File: src/rtl/i2c_cfg_slave_if.sv
// Bus and register-bank signals of the I2C configuration target.
// The slave modport is the target's view; master is the pad/register-bank side.
interface i2c_cfg_slave_if;
  logic        scl_in;
  logic        sda_in;
  logic        sda_oe;
  logic        wr_en;
  logic [15:0] wr_addr;
  logic [7:0]  wr_data;
  logic [15:0] rd_addr;
  logic [7:0]  rd_data;
  logic        busy;

  modport slave (
    input  scl_in, sda_in, rd_data,
    output sda_oe, wr_en, wr_addr, wr_data, rd_addr, busy
  );

  modport master (
    output scl_in, sda_in, rd_data,
    input  sda_oe, wr_en, wr_addr, wr_data, rd_addr, busy
  );
endinterface

File: src/rtl/i2c_cfg_slave.sv
// Oversampled I2C/SCCB register target: decodes device and 16-bit register
// address, strobes register writes and serves auto-incrementing reads.
module i2c_cfg_slave #(
  parameter logic [6:0] DEV_ADDR = 7'h3C,
  parameter int         FILT_LEN = 4
) (
  input logic            clk_100,
  input logic            rst_100,
  i2c_cfg_slave_if.slave bus
);
  localparam int CNT_W = $clog2(FILT_LEN + 1);

  typedef enum logic [3:0] {
    IDLE, DEV, DEV_ACK, RAH, RAH_ACK, RAL, RAL_ACK,
    WDAT, WDAT_ACK, RDAT, RDAT_ACK
  } state_t;

  logic [1:0]       sclSync_q, sdaSync_q;
  logic             sclFilt_q, sdaFilt_q, sclPrev_q, sdaPrev_q;
  logic [CNT_W-1:0] sclCnt_q, sdaCnt_q;

  state_t      state_q;
  logic [3:0]  bitCnt_q;
  logic [7:0]  shift_q, addrHi_q;
  logic        rw_q, ackDrv_q, loadPend_q;
  logic        sda_oe_q, wr_en_q, busy_q;
  logic [15:0] wr_addr_q, rd_addr_q;
  logic [7:0]  wr_data_q;

  logic       sclRise, sclFall, startEv, stopEv;
  logic [7:0] rxByte_d;

  // A line only changes its filtered value after FILT_LEN consistent samples.
  always_ff @(posedge clk_100) begin
    if (rst_100) begin
      sclSync_q <= 2'b11;
      sdaSync_q <= 2'b11;
      sclFilt_q <= 1'b1;
      sdaFilt_q <= 1'b1;
      sclPrev_q <= 1'b1;
      sdaPrev_q <= 1'b1;
      sclCnt_q  <= '0;
      sdaCnt_q  <= '0;
    end else begin
      sclSync_q <= {sclSync_q[0], bus.scl_in};
      sdaSync_q <= {sdaSync_q[0], bus.sda_in};
      sclPrev_q <= sclFilt_q;
      sdaPrev_q <= sdaFilt_q;
      if (sclSync_q[1] == sclFilt_q) begin
        sclCnt_q <= '0;
      end else if (sclCnt_q == CNT_W'(FILT_LEN - 1)) begin
        sclFilt_q <= sclSync_q[1];
        sclCnt_q  <= '0;
      end else begin
        sclCnt_q <= sclCnt_q + CNT_W'(1);
      end
      if (sdaSync_q[1] == sdaFilt_q) begin
        sdaCnt_q <= '0;
      end else if (sdaCnt_q == CNT_W'(FILT_LEN - 1)) begin
        sdaFilt_q <= sdaSync_q[1];
        sdaCnt_q  <= '0;
      end else begin
        sdaCnt_q <= sdaCnt_q + CNT_W'(1);
      end
    end
  end

  assign sclRise  = sclFilt_q & ~sclPrev_q;
  assign sclFall  = ~sclFilt_q & sclPrev_q;
  assign startEv  = sclFilt_q & sclPrev_q & sdaPrev_q & ~sdaFilt_q;
  assign stopEv   = sclFilt_q & sclPrev_q & ~sdaPrev_q & sdaFilt_q;
  assign rxByte_d = {shift_q[6:0], sdaFilt_q};

  // Protocol FSM; START/STOP are checked before any bit-level activity.
  always_ff @(posedge clk_100) begin
    if (rst_100) begin
      state_q    <= IDLE;
      bitCnt_q   <= '0;
      shift_q    <= '0;
      addrHi_q   <= '0;
      rw_q       <= 1'b0;
      ackDrv_q   <= 1'b0;
      loadPend_q <= 1'b0;
      sda_oe_q   <= 1'b0;
      wr_en_q    <= 1'b0;
      wr_addr_q  <= '0;
      wr_data_q  <= '0;
      rd_addr_q  <= '0;
      busy_q     <= 1'b0;
    end else begin
      wr_en_q <= 1'b0;
      if (wr_en_q) rd_addr_q <= rd_addr_q + 16'd1;
      if (stopEv || startEv) begin
        state_q    <= stopEv ? IDLE : DEV;
        sda_oe_q   <= 1'b0;
        bitCnt_q   <= '0;
        ackDrv_q   <= 1'b0;
        loadPend_q <= 1'b0;
        if (stopEv) busy_q <= 1'b0;
      end else begin
        case (state_q)
          IDLE: ;
          DEV, RAH, RAL, WDAT: begin
            if (sclRise) begin
              shift_q  <= rxByte_d;
              bitCnt_q <= bitCnt_q + 4'd1;
              if (bitCnt_q == 4'd7) begin
                bitCnt_q <= '0;
                if (state_q == DEV) begin
                  if (rxByte_d[7:1] == DEV_ADDR) begin
                    state_q <= DEV_ACK;
                    rw_q    <= rxByte_d[0];
                    busy_q  <= 1'b1;
                  end else begin
                    state_q <= IDLE;
                  end
                end else if (state_q == RAH) begin
                  addrHi_q <= rxByte_d;
                  state_q  <= RAH_ACK;
                end else if (state_q == RAL) begin
                  rd_addr_q <= {addrHi_q, rxByte_d};
                  state_q   <= RAL_ACK;
                end else begin
                  wr_en_q   <= 1'b1;
                  wr_addr_q <= rd_addr_q;
                  wr_data_q <= rxByte_d;
                  state_q   <= WDAT_ACK;
                end
              end
            end
          end
          // First SCL fall drives the ACK low, the second one ends the ACK bit.
          DEV_ACK, RAH_ACK, RAL_ACK, WDAT_ACK: begin
            if (sclFall) begin
              if (!ackDrv_q) begin
                sda_oe_q <= 1'b1;
                ackDrv_q <= 1'b1;
              end else begin
                sda_oe_q <= 1'b0;
                ackDrv_q <= 1'b0;
                case (state_q)
                  DEV_ACK: begin
                    if (rw_q) begin
                      state_q  <= RDAT;
                      shift_q  <= {bus.rd_data[6:0], 1'b0};
                      sda_oe_q <= ~bus.rd_data[7];
                    end else begin
                      state_q <= RAH;
                    end
                  end
                  RAH_ACK: state_q <= RAL;
                  default: state_q <= WDAT;
                endcase
              end
            end
          end
          RDAT: begin
            if (sclRise) bitCnt_q <= bitCnt_q + 4'd1;
            if (sclFall) begin
              if (loadPend_q) begin
                loadPend_q <= 1'b0;
                shift_q    <= {bus.rd_data[6:0], 1'b0};
                sda_oe_q   <= ~bus.rd_data[7];
              end else if (bitCnt_q == 4'd8) begin
                sda_oe_q <= 1'b0;
                bitCnt_q <= '0;
                state_q  <= RDAT_ACK;
              end else begin
                sda_oe_q <= ~shift_q[7];
                shift_q  <= {shift_q[6:0], 1'b0};
              end
            end
          end
          RDAT_ACK: begin
            if (sclRise) begin
              if (!sdaFilt_q) begin
                rd_addr_q  <= rd_addr_q + 16'd1;
                loadPend_q <= 1'b1;
                state_q    <= RDAT;
              end else begin
                state_q <= IDLE;
              end
            end
          end
          default: state_q <= IDLE;
        endcase
      end
    end
  end

  assign bus.sda_oe  = sda_oe_q;
  assign bus.wr_en   = wr_en_q;
  assign bus.wr_addr = wr_addr_q;
  assign bus.wr_data = wr_data_q;
  assign bus.rd_addr = rd_addr_q;
  assign bus.busy    = busy_q;
endmodule

File: src/flat_wrapper.sv
// flat-port wrapper written by rule: the top's interface ports become plain ports
module i2c_cfg_slave_flat 
#(
  parameter logic [6:0] DEV_ADDR = 7'h3C,
  parameter int         FILT_LEN = 4
)
  (clk_100, rst_100, bus_scl_in, bus_sda_in, bus_rd_data, bus_sda_oe, bus_wr_en, bus_wr_addr, bus_wr_data, bus_rd_addr, bus_busy);
  i2c_cfg_slave_if bus_i ();
  input logic clk_100;
  input logic rst_100;
  input wire logic [$bits(bus_i.scl_in)-1:0] bus_scl_in;
  input wire logic [$bits(bus_i.sda_in)-1:0] bus_sda_in;
  input wire logic [$bits(bus_i.rd_data)-1:0] bus_rd_data;
  output wire logic [$bits(bus_i.sda_oe)-1:0] bus_sda_oe;
  output wire logic [$bits(bus_i.wr_en)-1:0] bus_wr_en;
  output wire logic [$bits(bus_i.wr_addr)-1:0] bus_wr_addr;
  output wire logic [$bits(bus_i.wr_data)-1:0] bus_wr_data;
  output wire logic [$bits(bus_i.rd_addr)-1:0] bus_rd_addr;
  output wire logic [$bits(bus_i.busy)-1:0] bus_busy;
  assign bus_i.scl_in = bus_scl_in;
  assign bus_i.sda_in = bus_sda_in;
  assign bus_i.rd_data = bus_rd_data;
  assign bus_sda_oe = bus_i.sda_oe;
  assign bus_wr_en = bus_i.wr_en;
  assign bus_wr_addr = bus_i.wr_addr;
  assign bus_wr_data = bus_i.wr_data;
  assign bus_rd_addr = bus_i.rd_addr;
  assign bus_busy = bus_i.busy;
  i2c_cfg_slave #(.DEV_ADDR(DEV_ADDR), .FILT_LEN(FILT_LEN)) u_core (.clk_100(clk_100), .rst_100(rst_100), .bus(bus_i));
endmodule
File: config.mk
export PLATFORM = asap7
export DESIGN_NAME = i2c_cfg_slave_flat
export DESIGN_NICKNAME = d
export VERILOG_FILES = /design/src/rtl/i2c_cfg_slave_if.sv /design/src/rtl/i2c_cfg_slave.sv /design/src/flat_wrapper.sv
export SDC_FILE = /design/constraint.sdc
export NUM_CORES = 1
export LEC_CHECK = 0
export ABC_CLOCK_PERIOD_IN_PS = 390
export BUFFER_PORTS_ARGS = -buffer_cell BUFx2_ASAP7_75t_R
export CAP_MARGIN = 20
export CORE_ASPECT_RATIO = 0.5
export CORE_MARGIN = 1
export CORE_UTILIZATION = 35
export CORNER = TC
export CTS_CLUSTER_DIAMETER = 30
export CTS_CLUSTER_SIZE = 20
export DETAILED_ROUTE_END_ITERATION = 6
export GPL_ROUTABILITY_DRIVEN = 1
export SLEW_MARGIN = 20
export SYNTH_ARGS = -nofsm -noshare
export SYNTH_HDL_FRONTEND = slang
export SYNTH_SLANG_ARGS = --single-unit
File: constraint.sdc
# times in ps, capacitances in fF
create_clock -name clk_100 -period 390 [get_ports clk_100]
set_clock_uncertainty 15 [all_clocks]
set_input_delay 97.5 -clock clk_100 [delete_from_list [all_inputs] [get_ports clk_100]]
set_output_delay 97.5 -clock clk_100 [all_outputs]
set_load 3 [all_outputs]
* After elaboration in Yosys (flattened, before gate mapping)
Cells that the tools add are included.
W data, S select, Z words.
** Word-level totals
- Register bits :: 84
- Input port bits :: 12
- Word-level logic and storage cells :: 177
** Cells by class
- $add $sub $neg :: 4
- Eq/ne operators :: 36
- Muxes and demuxes :: 65
- Bitwise logic cells :: 22
- Reductions and logical operators :: 29
** Operator list (number)
- $mux W16 :: 9
- $mux W4 :: 20
- $mux W8 :: 8
- $pmux W16 S2 :: 1
- $pmux W8 S3 :: 1
- $ne A3 B1 Y1 const B :: 7
- $eq A4 B3 Y1 const B :: 5
- $mux W1 :: 20
- $pmux W4 S5 :: 1
- $ne A2 B1 Y1 const B :: 9
- $reduce_and A6 Y1 :: 3
- $reduce_and A9 Y1 :: 2
- $add A16 B1 Y16 const B :: 1
- $eq A4 B4 Y1 const B :: 4
- $pmux W4 S2 :: 2
- $reduce_bool A2 Y1 :: 8
- $not A1 Y1 :: 15
- $eq A4 B2 Y1 const B :: 2
- $reduce_and A2 Y1 :: 4
- $reduce_or A4 Y1 :: 2
- $and A1 B1 Y1 :: 7
- $eq A7 B6 Y1 const B :: 1
- $reduce_and A7 Y1 :: 1
- $reduce_or A7 Y1 :: 1
- 17 further kinds :: 22

* Logic depth before layout (Yosys ltp)
Gate-level depths: netlist (run 1).
- Depth in word-level cells :: 9
- Mapped depth :: 9
- Depth with buffers taken out :: 6

* Worst setup path before layout (run 1)
Ideal clock, no wire load.
- Path type :: flip-flop to flip-flop
- Start :: register u_core.rd_addr_q[2], in the netlist u_core.bus.rd_addr[2]
- End :: register u_core.rd_addr_q[15], in the netlist u_core.bus.rd_addr[15]
- Setup time :: 19.8 ps
- Data arrival time :: 326.2 ps
- Setup slack :: 29.0 ps
- Cell stages (with the launch flop) :: 8
- Path buffers :: 1
- Period minus slack after synthesis :: 361.0 ps
- Cell sequence :: DFFHQNx1 -> OR5x1 -> OR4x1 -> BUFx6f -> OR5x1 -> OAI21x1 -> OA211x2 -> OA31x2
** Between the ends
- Cells in the longest elaborated chain, start to end :: 9
** Ends and longest elaborated chain
- from (decl) :: line i2c_cfg_slave.sv:27 : logic [15:0] wr_addr_q, rd_addr_q;
- from (signal assigned) :: line i2c_cfg_slave.sv:92 : if (wr_en_q) rd_addr_q <= rd_addr_q + 16'd1;
- from (signal assigned) :: line i2c_cfg_slave.sv:121 : rd_addr_q <= {addrHi_q, rxByte_d};
- from (signal assigned) :: line i2c_cfg_slave.sv:177 : rd_addr_q <= rd_addr_q + 16'd1;
- $add A16 B1 Y16 (*) :: line i2c_cfg_slave.sv:92, i2c_cfg_slave.sv:177
- $mux W16 :: line i2c_cfg_slave.sv:92
- $mux W16 :: line i2c_cfg_slave.sv:120 : end else if (state_q == RAL) begin
- $mux W16 :: line i2c_cfg_slave.sv:117 : end else if (state_q == RAH) begin
- $mux W16 :: line i2c_cfg_slave.sv:109 : if (state_q == DEV) begin
- $mux W16 :: line i2c_cfg_slave.sv:107 : if (bitCnt_q == 4'd7) begin
- $mux W16 :: line i2c_cfg_slave.sv:104 : if (sclRise) begin
- $pmux W16 S2 :: line i2c_cfg_slave.sv:101 : case (state_q)
- $mux W16 (*) :: line i2c_cfg_slave.sv:93 : if (stopEv || startEv) begin
Mark *: on every way between the ends. The rest lies on a longest branch, timed or not.
A chain may end at the register's enable or synchronous reset.

* Worst setup path after layout (run 1)
- Start :: register u_core.sclFilt_q
- End :: register u_core.rd_addr_q[15], in the netlist u_core.bus.rd_addr[15]
** Between the ends
- Cells in the longest elaborated chain, start to end :: 5
** Ends and longest elaborated chain
- from (decl) :: line i2c_cfg_slave.sv:19 : logic sclFilt_q, sdaFilt_q, sclPrev_q, sdaPrev_q;
- from (signal assigned) :: line i2c_cfg_slave.sv:52 : sclFilt_q <= sclSync_q[1];
- $and A1 B1 Y1 :: line i2c_cfg_slave.sv:70, i2c_cfg_slave.sv:71
- $and A1 B1 Y1 (on tied branches) (2 in a row) :: line i2c_cfg_slave.sv:71, i2c_cfg_slave.sv:70
- $logic_or A1 B1 Y1 :: line i2c_cfg_slave.sv:93
- $mux W16 (*) :: line i2c_cfg_slave.sv:93
Marked as above.

==> results of run 1 <==
[metal layers]
layer	vias up	track usage (%)	part of all wire (%)
M1	1868	-	-
M2	2503	16.18	45
M3	197	11.80	46
M4	46	1.634	6.3
M5	0	1.591	2.8
M6	0	0	0
M7	-	0	0
[flip-flops by register name, indices dropped and copies added (netlist names), 2 cells and up]
signal              count
u_core.addrHi_q         8
u_core.bitCnt_q         4
u_core.bus.rd_addr     16
u_core.bus.wr_addr     16
u_core.bus.wr_data      8
u_core.sclCnt_q         3
u_core.sclSync_q        2
u_core.sdaCnt_q         3
u_core.sdaSync_q        2
u_core.shift_q          8
u_core.state_q          4
[metrics by stage]
stage          cell area (um2)  utilization [%]  power, mW  worst slack (ps)
2_1_floorplan            64.28                -     0.2712             28.97
3_3_place_gp             69.58            38.51     0.2743             44.04
3_5_place_dp             69.58            38.51     0.2743             39.76
4_1_cts                  71.22            39.43     0.4219             39.77
5_1_grt                  71.22            39.43     0.4293             25.76
6_report                 71.22            39.43     0.4183             36.10
[area by class of cell]
| class | count | area share [%] |
|---|---|---|
| multi-input combinational | 321 | 47.29 |
| sequential | 84 | 34.39 |
| timing repair buffer | 77 | 8.516 |
| inverter | 75 | 4.626 |
| tap | 70 | 2.866 |
| clock buffer | 12 | 1.781 |
| clock inverter | 4 | 0.5322 |
[power breakdown]
part,internal (mW),leakage [nW],switching [mW]
registers,0.254,18.3,0.000518
clock network,0.0615,1.94,0.0937
logic,0.00337,54.0,0.00554
total,0.318,74.3,0.0998
[cell families (layout without fill, tap and decap cells)]
| group | count (synthesis) | in the layout | share of synthesized area (%) |
|---|---|---|---|
| adder cells (fa/ha/maj) | 1 | 1 | 0.2041 |
| XOR/XNOR | 17 | 17 | 4.241 |
| AND/OR/NAND/NOR | 176 | 176 | 25.04 |
| AO/OA/AOI/OAI | 127 | 127 | 22.91 |
| buffers and inverters | 112 | 168 | 9.503 |
| flip-flops | 84 | 84 | 38.10 |
[worst max-delay path, stage by stage, from the launching register on]
cell and delay [ps]:
DFFHQNx1 80, INVx1 32, AND5x1 67, AND5x1 52, NOR2x1 27, OA211x2 51
OA31x2 24
[placed cells by master, fill, tap and decap left out, types with 9 or more instances in the layout]
cell / count
NAND2x1: 60
AO21x1: 21
XNOR2x2: 11
AND3x1: 18
OR3x1: 17
AND4x1: 15
NOR2x1: 17
BUFx3: 21
BUFx4: 9
OA211x2: 47
OA21x2: 13
DFFHQNx1: 84
AND2x2: 16
OAI21x1: 19
OR2x2: 13
INVx1: 74
BUFx2: 54
OR4x1: 10
[worst min-delay path by stage]
| stage | from | to | slack, ps | depth (start not counted) |
|---|---|---|---|---|
| 2_1_floorplan | u_core.sclSync_q[0]$_SDFF_PP1_ | u_core.sclSync_q[1]$_SDFF_PP1_ | 31 | 1 |
| 3_3_place_gp | u_core.sdaSync_q[0]$_SDFF_PP1_ | u_core.sdaSync_q[1]$_SDFF_PP1_ | 31 | 1 |
| 3_5_place_dp | u_core.sdaSync_q[0]$_SDFF_PP1_ | u_core.sdaSync_q[1]$_SDFF_PP1_ | 31 | 1 |
| 4_1_cts | u_core.sdaSync_q[0]$_SDFF_PP1_ | u_core.sdaSync_q[1]$_SDFF_PP1_ | 30 | 1 |
| 5_1_grt | u_core.sdaSync_q[0]$_SDFF_PP1_ | u_core.sdaSync_q[1]$_SDFF_PP1_ | 32 | 1 |
| 6_report | u_core.sdaSync_q[0]$_SDFF_PP1_ | u_core.sdaSync_q[1]$_SDFF_PP1_ | 30 | 1 |
[cells in the mapped netlist (15+ instances only)]
| cell | n |
|---|---|
| OR3x1 | 17 |
| NAND2x1 | 60 |
| DFFHQNx1 | 84 |
| AND3x1 | 18 |
| AND2x2 | 16 |
| AO21x1 | 21 |
| BUFx2 | 32 |
| AND4x1 | 15 |
| INVx1 | 75 |
| OAI21x1 | 19 |
| OA211x2 | 47 |
| NOR2x1 | 17 |
==> reports/results.tsv, run 1 <==
stage	metric	value	unit
run_status	status	finished, final reports clean	
routing	wire length per cell	2.009	um
routing	router iterations before antenna repair	4	
setup_path	type of origin of the critical path	flip-flop	
clocking	clock network latency to the later pin of the worst-skew pair	65	ps
setup_path	data required time at the worst endpoint	438	ps
final_layout	fill cell total of the finished layout	874	
logic_synthesis	share of synthesized flip-flops with an asynchronous set or reset	0	%
logic_synthesis	number of nets in the synthesized netlist	529	
place	HPWL Detailed	944.4	um
sta	part of the cycle the worst path needs	90.74	%
clocking	Max clock buf depth	2	
grt	total routing usage reported by global routing	6.398	%
clocking	Setup Buffers After CTS	0	
final_layout	final non-filler cell total	643	
floorplanning	effective utilization at floorplan	35.59	%
final_layout	Register Area	24.49	um2
clocking	CTS tree	built	
sta	relative max-transition margin	56.32	%
logic_synthesis	Mean Syn Cell Area	0.1243	um2
sta	max frequency	2.826	GHz
clocking	number of buffers inserted by hold repair at cts	0	
grt	GRT Residual Overflow	0	
final_layout	multi-input combinational cell area	33.68	um2
clocking	CTS clock-pin slew for the worst setup and hold paths	27	ps
clocking	Clock H-tree levels	3	
routing	wire length the detailed router placed on M2	582	um
sta	Setup TNS	0	ps
logic_synthesis	cells after synthesis	517	
sta	count of final max-slew check failures	0	
setup_path	worst setup path endpoint	u_core.bus.rd_addr[15]$_SDFF_PP0_	
routing	Routed Wire Length	1292	um
grt	number of global-route vias before repair	4107	
clocking	number of sinks handled by clock tree synthesis	84	
logic_synthesis	part of the Yosys area used for sequential elements	38.10	%
routing	M4 layer wire length in the routed design	81	um
floorplanning	Die Y	11.58	um
routing	number of DRC violations after detailed-routing iteration 0	105	
logic_synthesis	post-synthesis sequential element count	84	
setup_path	WS Path Type	reg -> reg	
setup_path	data arrival time of the critical path	401	ps
floorplanning	floorplan die area	245.2	um2
sta	Finish-stage setup viols	0	
pwr	maximum resistive drop on vdd	1.931	mV
setup_path	R2R depth	6	
floorplanning	chip width	21.17	um
sta	transition at the pin with the smallest max-transition slack	139.8	ps
logic_synthesis	primary flip-flop cell chosen by synthesis mapping	DFFHQNx1	
setup_path	crit end category	flip-flop	
routing	Post-DRT Antenna Nets	0	
setup_path	reg-to-reg critical path startpoint	u_core.sclFilt_q$_SDFFE_PP1P_	
place	input/output buffers	54	
sta	crit path time final	353.9	ps
sta	hold slack	30.24	ps
final_layout	share of cells above drive strength 1	36.30	%
place	number of cells after detailed placement	627	
setup_path	r2r endpoint	u_core.bus.rd_addr[15]$_SDFF_PP0_	
logic_synthesis	leading area contributor after synthesis	DFFHQNx1	
clocking	number of gates resized after CTS	0	
setup_path	setup slack of the most critical reg-to-reg path	36	ps
routing	routed via count divided by cell count	7.176	
floorplanning	Core Box Area	180.6	um2
floorplanning	top-level port count	55	
hold_path	Hold Path Class	reg -> reg	
place	final estimated routing congestion in global placement	0.5571	
grt	pin count of the biggest net entering global routing	37	
routing	count of unresolved DRC violations after routing	0	
final_layout	growth of design area from synthesis to finish	10.80	%
routing	total vias in the final route	4614	
floorplanning	row cnt	35	
clocking	total clock buffers created by CTS	9	
final_layout	ANT cells	0	
clocking	clk root buf	BUFx4	
setup_path	Critical Path Source	u_core.sclFilt_q$_SDFFE_PP1P_	
logic_synthesis	count of cell types in the netlist	32	
sta	number of hold violations in the final report	0	
final_layout	Final #Nets	580	
job	count of max-cap constraint violations	0	
sta	RSZ-0062 raised after global routing	no	
logic_synthesis	top cells by area, synth	DFFHQNx1, OA211x2, NAND2x1	
routing	DR WL M3	591	um
pwr	Cell Pwr Density	5873	nW/um2
grt	global-route wire length before repair	2044	um
pwr	static leakage	74.32	nW
setup_path	Critical Path Fanout Max	8	
logic_synthesis	summed instance area of the synthesized netlist	64.28	um2
logic_synthesis	area share of the leading cell type in the synthesized netlist	38.10	%
logic_synthesis	count of warnings emitted by yosys	1	
Power figures use the tool's default switching activity.
==> run 2: changes to the inputs <==
Settings changed: MAX_ROUTING_LAYER from default to M5.
==> run 2 against run 1 <==
- register-to-register slack hardly changed
- largest power group unchanged
- highest routed layer unchanged
- clock power rose by 30%
- sequential share of layout area down 0.42 points
- critical path depth is the same
- largest cell class unchanged
- global-route usage increased by 2.0 points
==> reports/results.tsv, run 2 (synthesis gave the netlist of run 1 again) <==
stage	metric	value	unit	change
sta	final worst slack	35.15	ps	-0.9462 ps
routing	routed via count divided by cell count	7.221		+0.63%
clocking	clock network latency to the later pin of the worst-skew pair	66	ps	about the same
hold_path	HP Start	u_core.sdaSync_q[0]$_SDFF_PP1_		
clocking	number of buffers inserted by hold repair at cts	0		unchanged
routing	Routed Wire Length	1289	um	-0.23%
final_layout	Final #Nets	580		unchanged
grt	pin count of the biggest net entering global routing	37		unchanged
floorplanning	Die Y	11.58	um	unchanged
pwr	static leakage	75.53	nW	+1.6%
sta	Finish-stage setup viols	0		unchanged
floorplanning	row cnt	35		unchanged
hold_path	Hold Path Class	reg -> reg		
routing	total vias in the final route	4643		+0.63%
routing	number of DRC violations after detailed-routing iteration 0	111		+5.7%
pwr	maximum resistive drop on vdd	2.126	mV	+10%
setup_path	largest stage delay on the critical path	80	ps	about the same
final_layout	ANT cells	0		unchanged
sta	part of the cycle the worst path needs	90.99	%	+0.24 points
setup_path	Critical Path Fanout Max	9		+1
final_layout	leading cell types in the layout, fill and taps excluded	DFFHQNx1, INVx1, NAND2x1, BUFx2, OA211x2		
setup_path	R2R depth	6		unchanged
final_layout	final core utilization	39.91	%	+0.48 points
setup_path	type of origin of the critical path	flip-flop		
clocking	clk root buf	BUFx4		
clocking	total clock buffers created by CTS	9		unchanged
grt	number of global-route vias before repair	4194		+2.1%
clocking	Max clock buf depth	2		unchanged
hold_path	number of cells on the worst hold path	1		unchanged
routing	count of unresolved DRC violations after routing	0		unchanged
floorplanning	floorplan die area	245.2	um2	unchanged
grt	total routing usage reported by global routing	8.384	%	+2.0 points
setup_path	cell type of the slowest stage on the worst timing path	DFFHQNx1		
clocking	CTS tree	built		
setup_path	WS Path Type	reg -> reg		
run_status	status	finished, final reports clean		
clocking	Setup Buffers After CTS	0		unchanged
sta	max frequency	2.818	GHz	-0.27%
sta	transition at the pin with the smallest max-transition slack	138.8	ps	-0.9547 ps
place	final estimated routing congestion in global placement	0.5861		+5.2%
setup_path	data required time at the worst endpoint	428	ps	-9 ps
routing	wire length per cell	2.005	um	-0.23%
place	worst setup timing slack at the placement stage	38.72	ps	-1.038 ps
sta	relative max-transition margin	56.62	%	+0.30 points
job	count of max-cap constraint violations	0		unchanged
floorplanning	top-level port count	55		unchanged
sta	Setup TNS	0	ps	unchanged
floorplanning	chip width	21.17	um	unchanged
pwr	overall power of the completed layout	0.4652	mW	+11%
clocking	number of gates resized after CTS	0		unchanged
setup_path	crit end category	flip-flop		
clocking	Clock H-tree levels	3		unchanged
floorplanning	Core Box Area	180.6	um2	unchanged
sta	RSZ-0062 raised after global routing	no		
sta	crit path time final	354.8	ps	+0.9462 ps
setup_path	reg-to-reg critical path startpoint	u_core.sclFilt_q$_SDFFE_PP1P_		
setup_path	data arrival time of the critical path	393	ps	-8 ps
pwr	Cell Pwr Density	6452	nW/um2	+9.9%
sta	number of hold violations in the final report	0		unchanged
routing	Post-DRT Antenna Nets	0		unchanged
routing	router iterations before antenna repair	4		unchanged
floorplanning	effective utilization at floorplan	35.59	%	unchanged
setup_path	r2r endpoint	u_core.bus.rd_addr[1]$_SDFF_PP0_		
setup_path	library cell appearing most often on the critical path	AND5x1		
final_layout	share of cells above drive strength 1	36.30	%	unchanged
place	HPWL Detailed	944.7	um	about the same
final_layout	growth of design area from synthesis to finish	12.16	%	
final_layout	most frequent standard cell in the layout excluding fill and tap cells	DFFHQNx1		
grt	global-route wire length before repair	2070	um	+1.3%
grt	GRT Residual Overflow	0		unchanged
sta	count of final max-slew check failures	0		unchanged
clocking	CTS clock-pin slew for the worst setup and hold paths	27	ps	about the same
setup_path	setup slack of the most critical reg-to-reg path	35	ps	about the same
hold_path	endpoint with the worst hold slack	u_core.sdaSync_q[1]$_SDFF_PP1_		
clocking	number of sinks handled by clock tree synthesis	84		unchanged
place	input/output buffers	54		unchanged
setup_path	sequence of cells on the critical path	INVx1 -> AND5x1 -> AND5x1 -> AND2x2 -> AO21x1 -> AND3x1		
run 2: stage by stage:
stage	cell area, um2	cells	hold slack, ps
final	72.10	643	30.12
after global routing	72.10	643	31.64
after CTS	72.10	643	30.38
after detailed placement	69.58	627	30.95
after global placement	69.58	627	30.95
after floorplan	64.28	517	30.68
run 2: cell type report:
type,instances,area (um2)
fillers,888,108.5
multi-input cells,321,33.68
flip-flops and latches,84,24.49
repair buffers,77,6.065
inverters,75,3.295
well taps,70,2.041
clock buffers,13,1.968
clock inverters,3,0.5540
run 2: worst max path at each step:
stage / slack [ps] / depth (start not counted) / end / from
detailed placement: 39 / 6 / u_core.bus.rd_addr[1]$_SDFF_PP0_ / u_core.sclFilt_q$_SDFFE_PP1P_
finish: 35 / 6 / u_core.bus.rd_addr[1]$_SDFF_PP0_ / u_core.sclFilt_q$_SDFFE_PP1P_
floorplan: 29 / 7 / u_core.bus.rd_addr[15]$_SDFF_PP0_ / u_core.bus.rd_addr[2]$_SDFF_PP0_
CTS: 39 / 6 / u_core.bus.rd_addr[1]$_SDFF_PP0_ / u_core.sclFilt_q$_SDFFE_PP1P_
global route: 26 / 6 / u_core.shift_q[3]$_SDFFE_PP0P_ / u_core.state_q[0]$_SDFFE_PP0P_
global placement: 45 / 6 / u_core.bus.rd_addr[1]$_SDFF_PP0_ / u_core.sclFilt_q$_SDFFE_PP1P_
run 2: layer usage:
metal / vias to the layer above / wire, um / track usage [%] / share of wire [%]
M4: 45 / 78 / 1.822 / 6.1
M1: 1868 / - / - / -
M3: 207 / 579 / 11.78 / 45
M5: 0 / 34 / 1.422 / 2.6
M7: - / 0 / - / 0
M6: 0 / 0 / - / 0
M2: 2523 / 598 / 16.35 / 46
run 2: report_power, final:
part / internal (mW) / switching, mW
clock network: 0.105 / 0.0975
logic: 0.00337 / 0.00556
registers: 0.253 / 0.000520
run 2: worst max-delay path, delay by kind of cell (launching register included):
family	cells	cell delay, ps
and+or+nand+nor	4	196
buffers and inverters	1	33
DFF	1	80
AOI/OAI and AO/OA	1	15
==> run 3: changes to the inputs <==
Settings changed: PLACE_DENSITY from default to 0.64.
==> run 3 against run 2 <==
- total power shrank 2.7%
- largest cell class unchanged
- global-route usage decreased by 0.17 points
- critical path depth shrank 1
- highest routed layer unchanged
==> reports/results.tsv, run 3 (synthesis gave the netlist of run 1 again) <==
stage	metric	value	unit	change
sta	count of final max-slew check failures	0		unchanged
setup_path	data arrival time of the critical path	410	ps	+17 ps
final_layout	area of all placed cells without fillers	71.28	um2	-1.1%
place	input/output buffers	54		unchanged
routing	number of DRC violations after detailed-routing iteration 0	147		+32%
place	area after detailed placement	69.14	um2	-0.63%
floorplanning	effective utilization at floorplan	35.59	%	unchanged
final_layout	ANT cells	0		unchanged
setup_path	Critical Path Fanout Max	14		+5
floorplanning	row cnt	35		unchanged
sta	part of the cycle the worst path needs	92.46	%	+1.5 points
routing	router iterations before antenna repair	3		-1
routing	Routed Wire Length	1253	um	-2.8%
clocking	total clock buffers created by CTS	9		unchanged
sta	Setup TNS	0	ps	unchanged
sta	max frequency	2.773	GHz	-1.6%
grt	GRT Residual Overflow	0		unchanged
final_layout	share of cells above drive strength 1	35.74	%	-0.56 points
grt	pin count of the biggest net entering global routing	37		unchanged
clocking	Setup Buffers After CTS	0		unchanged
routing	total vias in the final route	4580		-1.4%
final_layout	final non-filler cell total	638		-0.78%
clocking	clock network latency to the later pin of the worst-skew pair	66	ps	about the same
routing	routed via count divided by cell count	7.179		-0.58%
place	number of cells after detailed placement	622		-0.80%
final_layout	final core utilization	39.46	%	-0.45 points
final_layout	Final #Nets	575		-0.86%
clocking	number of gates resized after CTS	0		unchanged
sta	hold slack	30.22	ps	+0.09880 ps
hold_path	Hold Path Class	reg -> reg		
sta	Finish-stage setup viols	0		unchanged
clocking	Max clock buf depth	2		unchanged
place	final estimated routing congestion in global placement	0.5950		+1.5%
routing	Post-DRT Antenna Nets	0		unchanged
pwr	static leakage	74.19	nW	-1.8%
routing	count of unresolved DRC violations after routing	0		unchanged
floorplanning	Core Box Area	180.6	um2	unchanged
sta	transition at the pin with the smallest max-transition slack	115.5	ps	-23.34 ps
setup_path	crit end category	flip-flop		
pwr	maximum resistive drop on vdd	2.359	mV	+11%
clocking	number of sinks handled by clock tree synthesis	84		unchanged
clocking	Clock H-tree levels	3		unchanged
place	HPWL Detailed	924.7	um	-2.1%
setup_path	data required time at the worst endpoint	440	ps	+11 ps
clocking	CTS clock-pin slew for the worst setup and hold paths	26	ps	about the same
grt	total routing usage reported by global routing	8.218	%	-0.17 points
final_layout	most frequent standard cell in the layout excluding fill and tap cells	DFFHQNx1		
sta	final worst slack	29.41	ps	-5.741 ps
clocking	CTS tree	built		
final_layout	growth of design area from synthesis to finish	10.89	%	
run_status	status	finished, final reports clean		
clocking	clk root buf	BUFx4		
routing	wire length per cell	1.964	um	-2.0%
final_layout	multi-input combinational cell area	33.68	um2	unchanged
floorplanning	top-level port count	55		unchanged
sta	number of hold violations in the final report	0		unchanged
place	worst setup timing slack at the placement stage	33.68	ps	-5.035 ps
job	count of max-cap constraint violations	0		unchanged
final_layout	Register Area	24.49	um2	unchanged
sta	relative max-transition margin	63.91	%	+7.3 points
floorplanning	Die Y	11.58	um	unchanged
setup_path	WS Path Type	reg -> reg		
floorplanning	floorplan die area	245.2	um2	unchanged
sta	crit path time final	360.6	ps	+5.741 ps
pwr	Cell Pwr Density	6352	nW/um2	-1.6%
setup_path	type of origin of the critical path	flip-flop		
final_layout	leading cell types in the layout, fill and taps excluded	DFFHQNx1, INVx1, NAND2x1, BUFx2, OA211x2		
pwr	overall power of the completed layout	0.4527	mW	-2.7%
final_layout	fill cell total of the finished layout	886		-0.23%
clocking	number of buffers inserted by hold repair at cts	0		unchanged
grt	global-route wire length before repair	2039	um	-1.5%
floorplanning	chip width	21.17	um	unchanged
sta	RSZ-0062 raised after global routing	no		
grt	number of global-route vias before repair	4182		-0.29%
[run 3: cell count changes in the layout (fill, tap and decap cells not counted), sizes merged]
cell and change:
CKINVDC -1, BUF -5, INV +1
[run 3: metal layers]
| metal | up-vias | routed length [um] | GRT usage [%] |
|---|---|---|---|
| M1 | 1858 | - | - |
| M2 | 2463 | 572 | 15.86 |
| M3 | 219 | 559 | 11.60 |
| M4 | 40 | 87 | 1.791 |
| M5 | 0 | 34 | 1.523 |
| M6 | 0 | 0 | - |
| M7 | - | 0 | - |
[run 3: final cells by class]
class | instances | area share, %
multi-input cells | 321 | 47.25
flip-flops and latches | 84 | 34.36
repair buffers | 72 | 7.895
inverters | 75 | 4.623
well taps | 70 | 2.864
clock buffers | 13 | 2.639
clock inverters | 3 | 0.3682
[run 3: final timing paths]
path	end	slack [ps]	cells after the start	startpoint
hold reg to reg	u_core.sclSync_q[1]$_SDFF_PP1_	30	1	u_core.sclSync_q[0]$_SDFF_PP1_
hold / removal	u_core.sclSync_q[1]$_SDFF_PP1_	30	1	u_core.sclSync_q[0]$_SDFF_PP1_
setup / recovery	u_core.bus.rd_addr[12]$_SDFF_PP0_	29	5	u_core.bitCnt_q[0]$_SDFFE_PP0P_
setup reg to reg	u_core.bus.rd_addr[12]$_SDFF_PP0_	29	5	u_core.bitCnt_q[0]$_SDFFE_PP0P_
[run 3: worst max-delay path, cell delays in order (launching register included)]
cell	delay, ps
DFFHQNx1	75
OR2x2	38
OR5x1	59
OR4x1	82
OA211x2	65
OA21x2	24
[run 3: power by group]
part,switching [mW],internal (mW),leakage [nW]
sequential,0.000514,0.254,18.3
combinational,0.00542,0.00337,53.0
clock,0.0929,0.0970,2.85
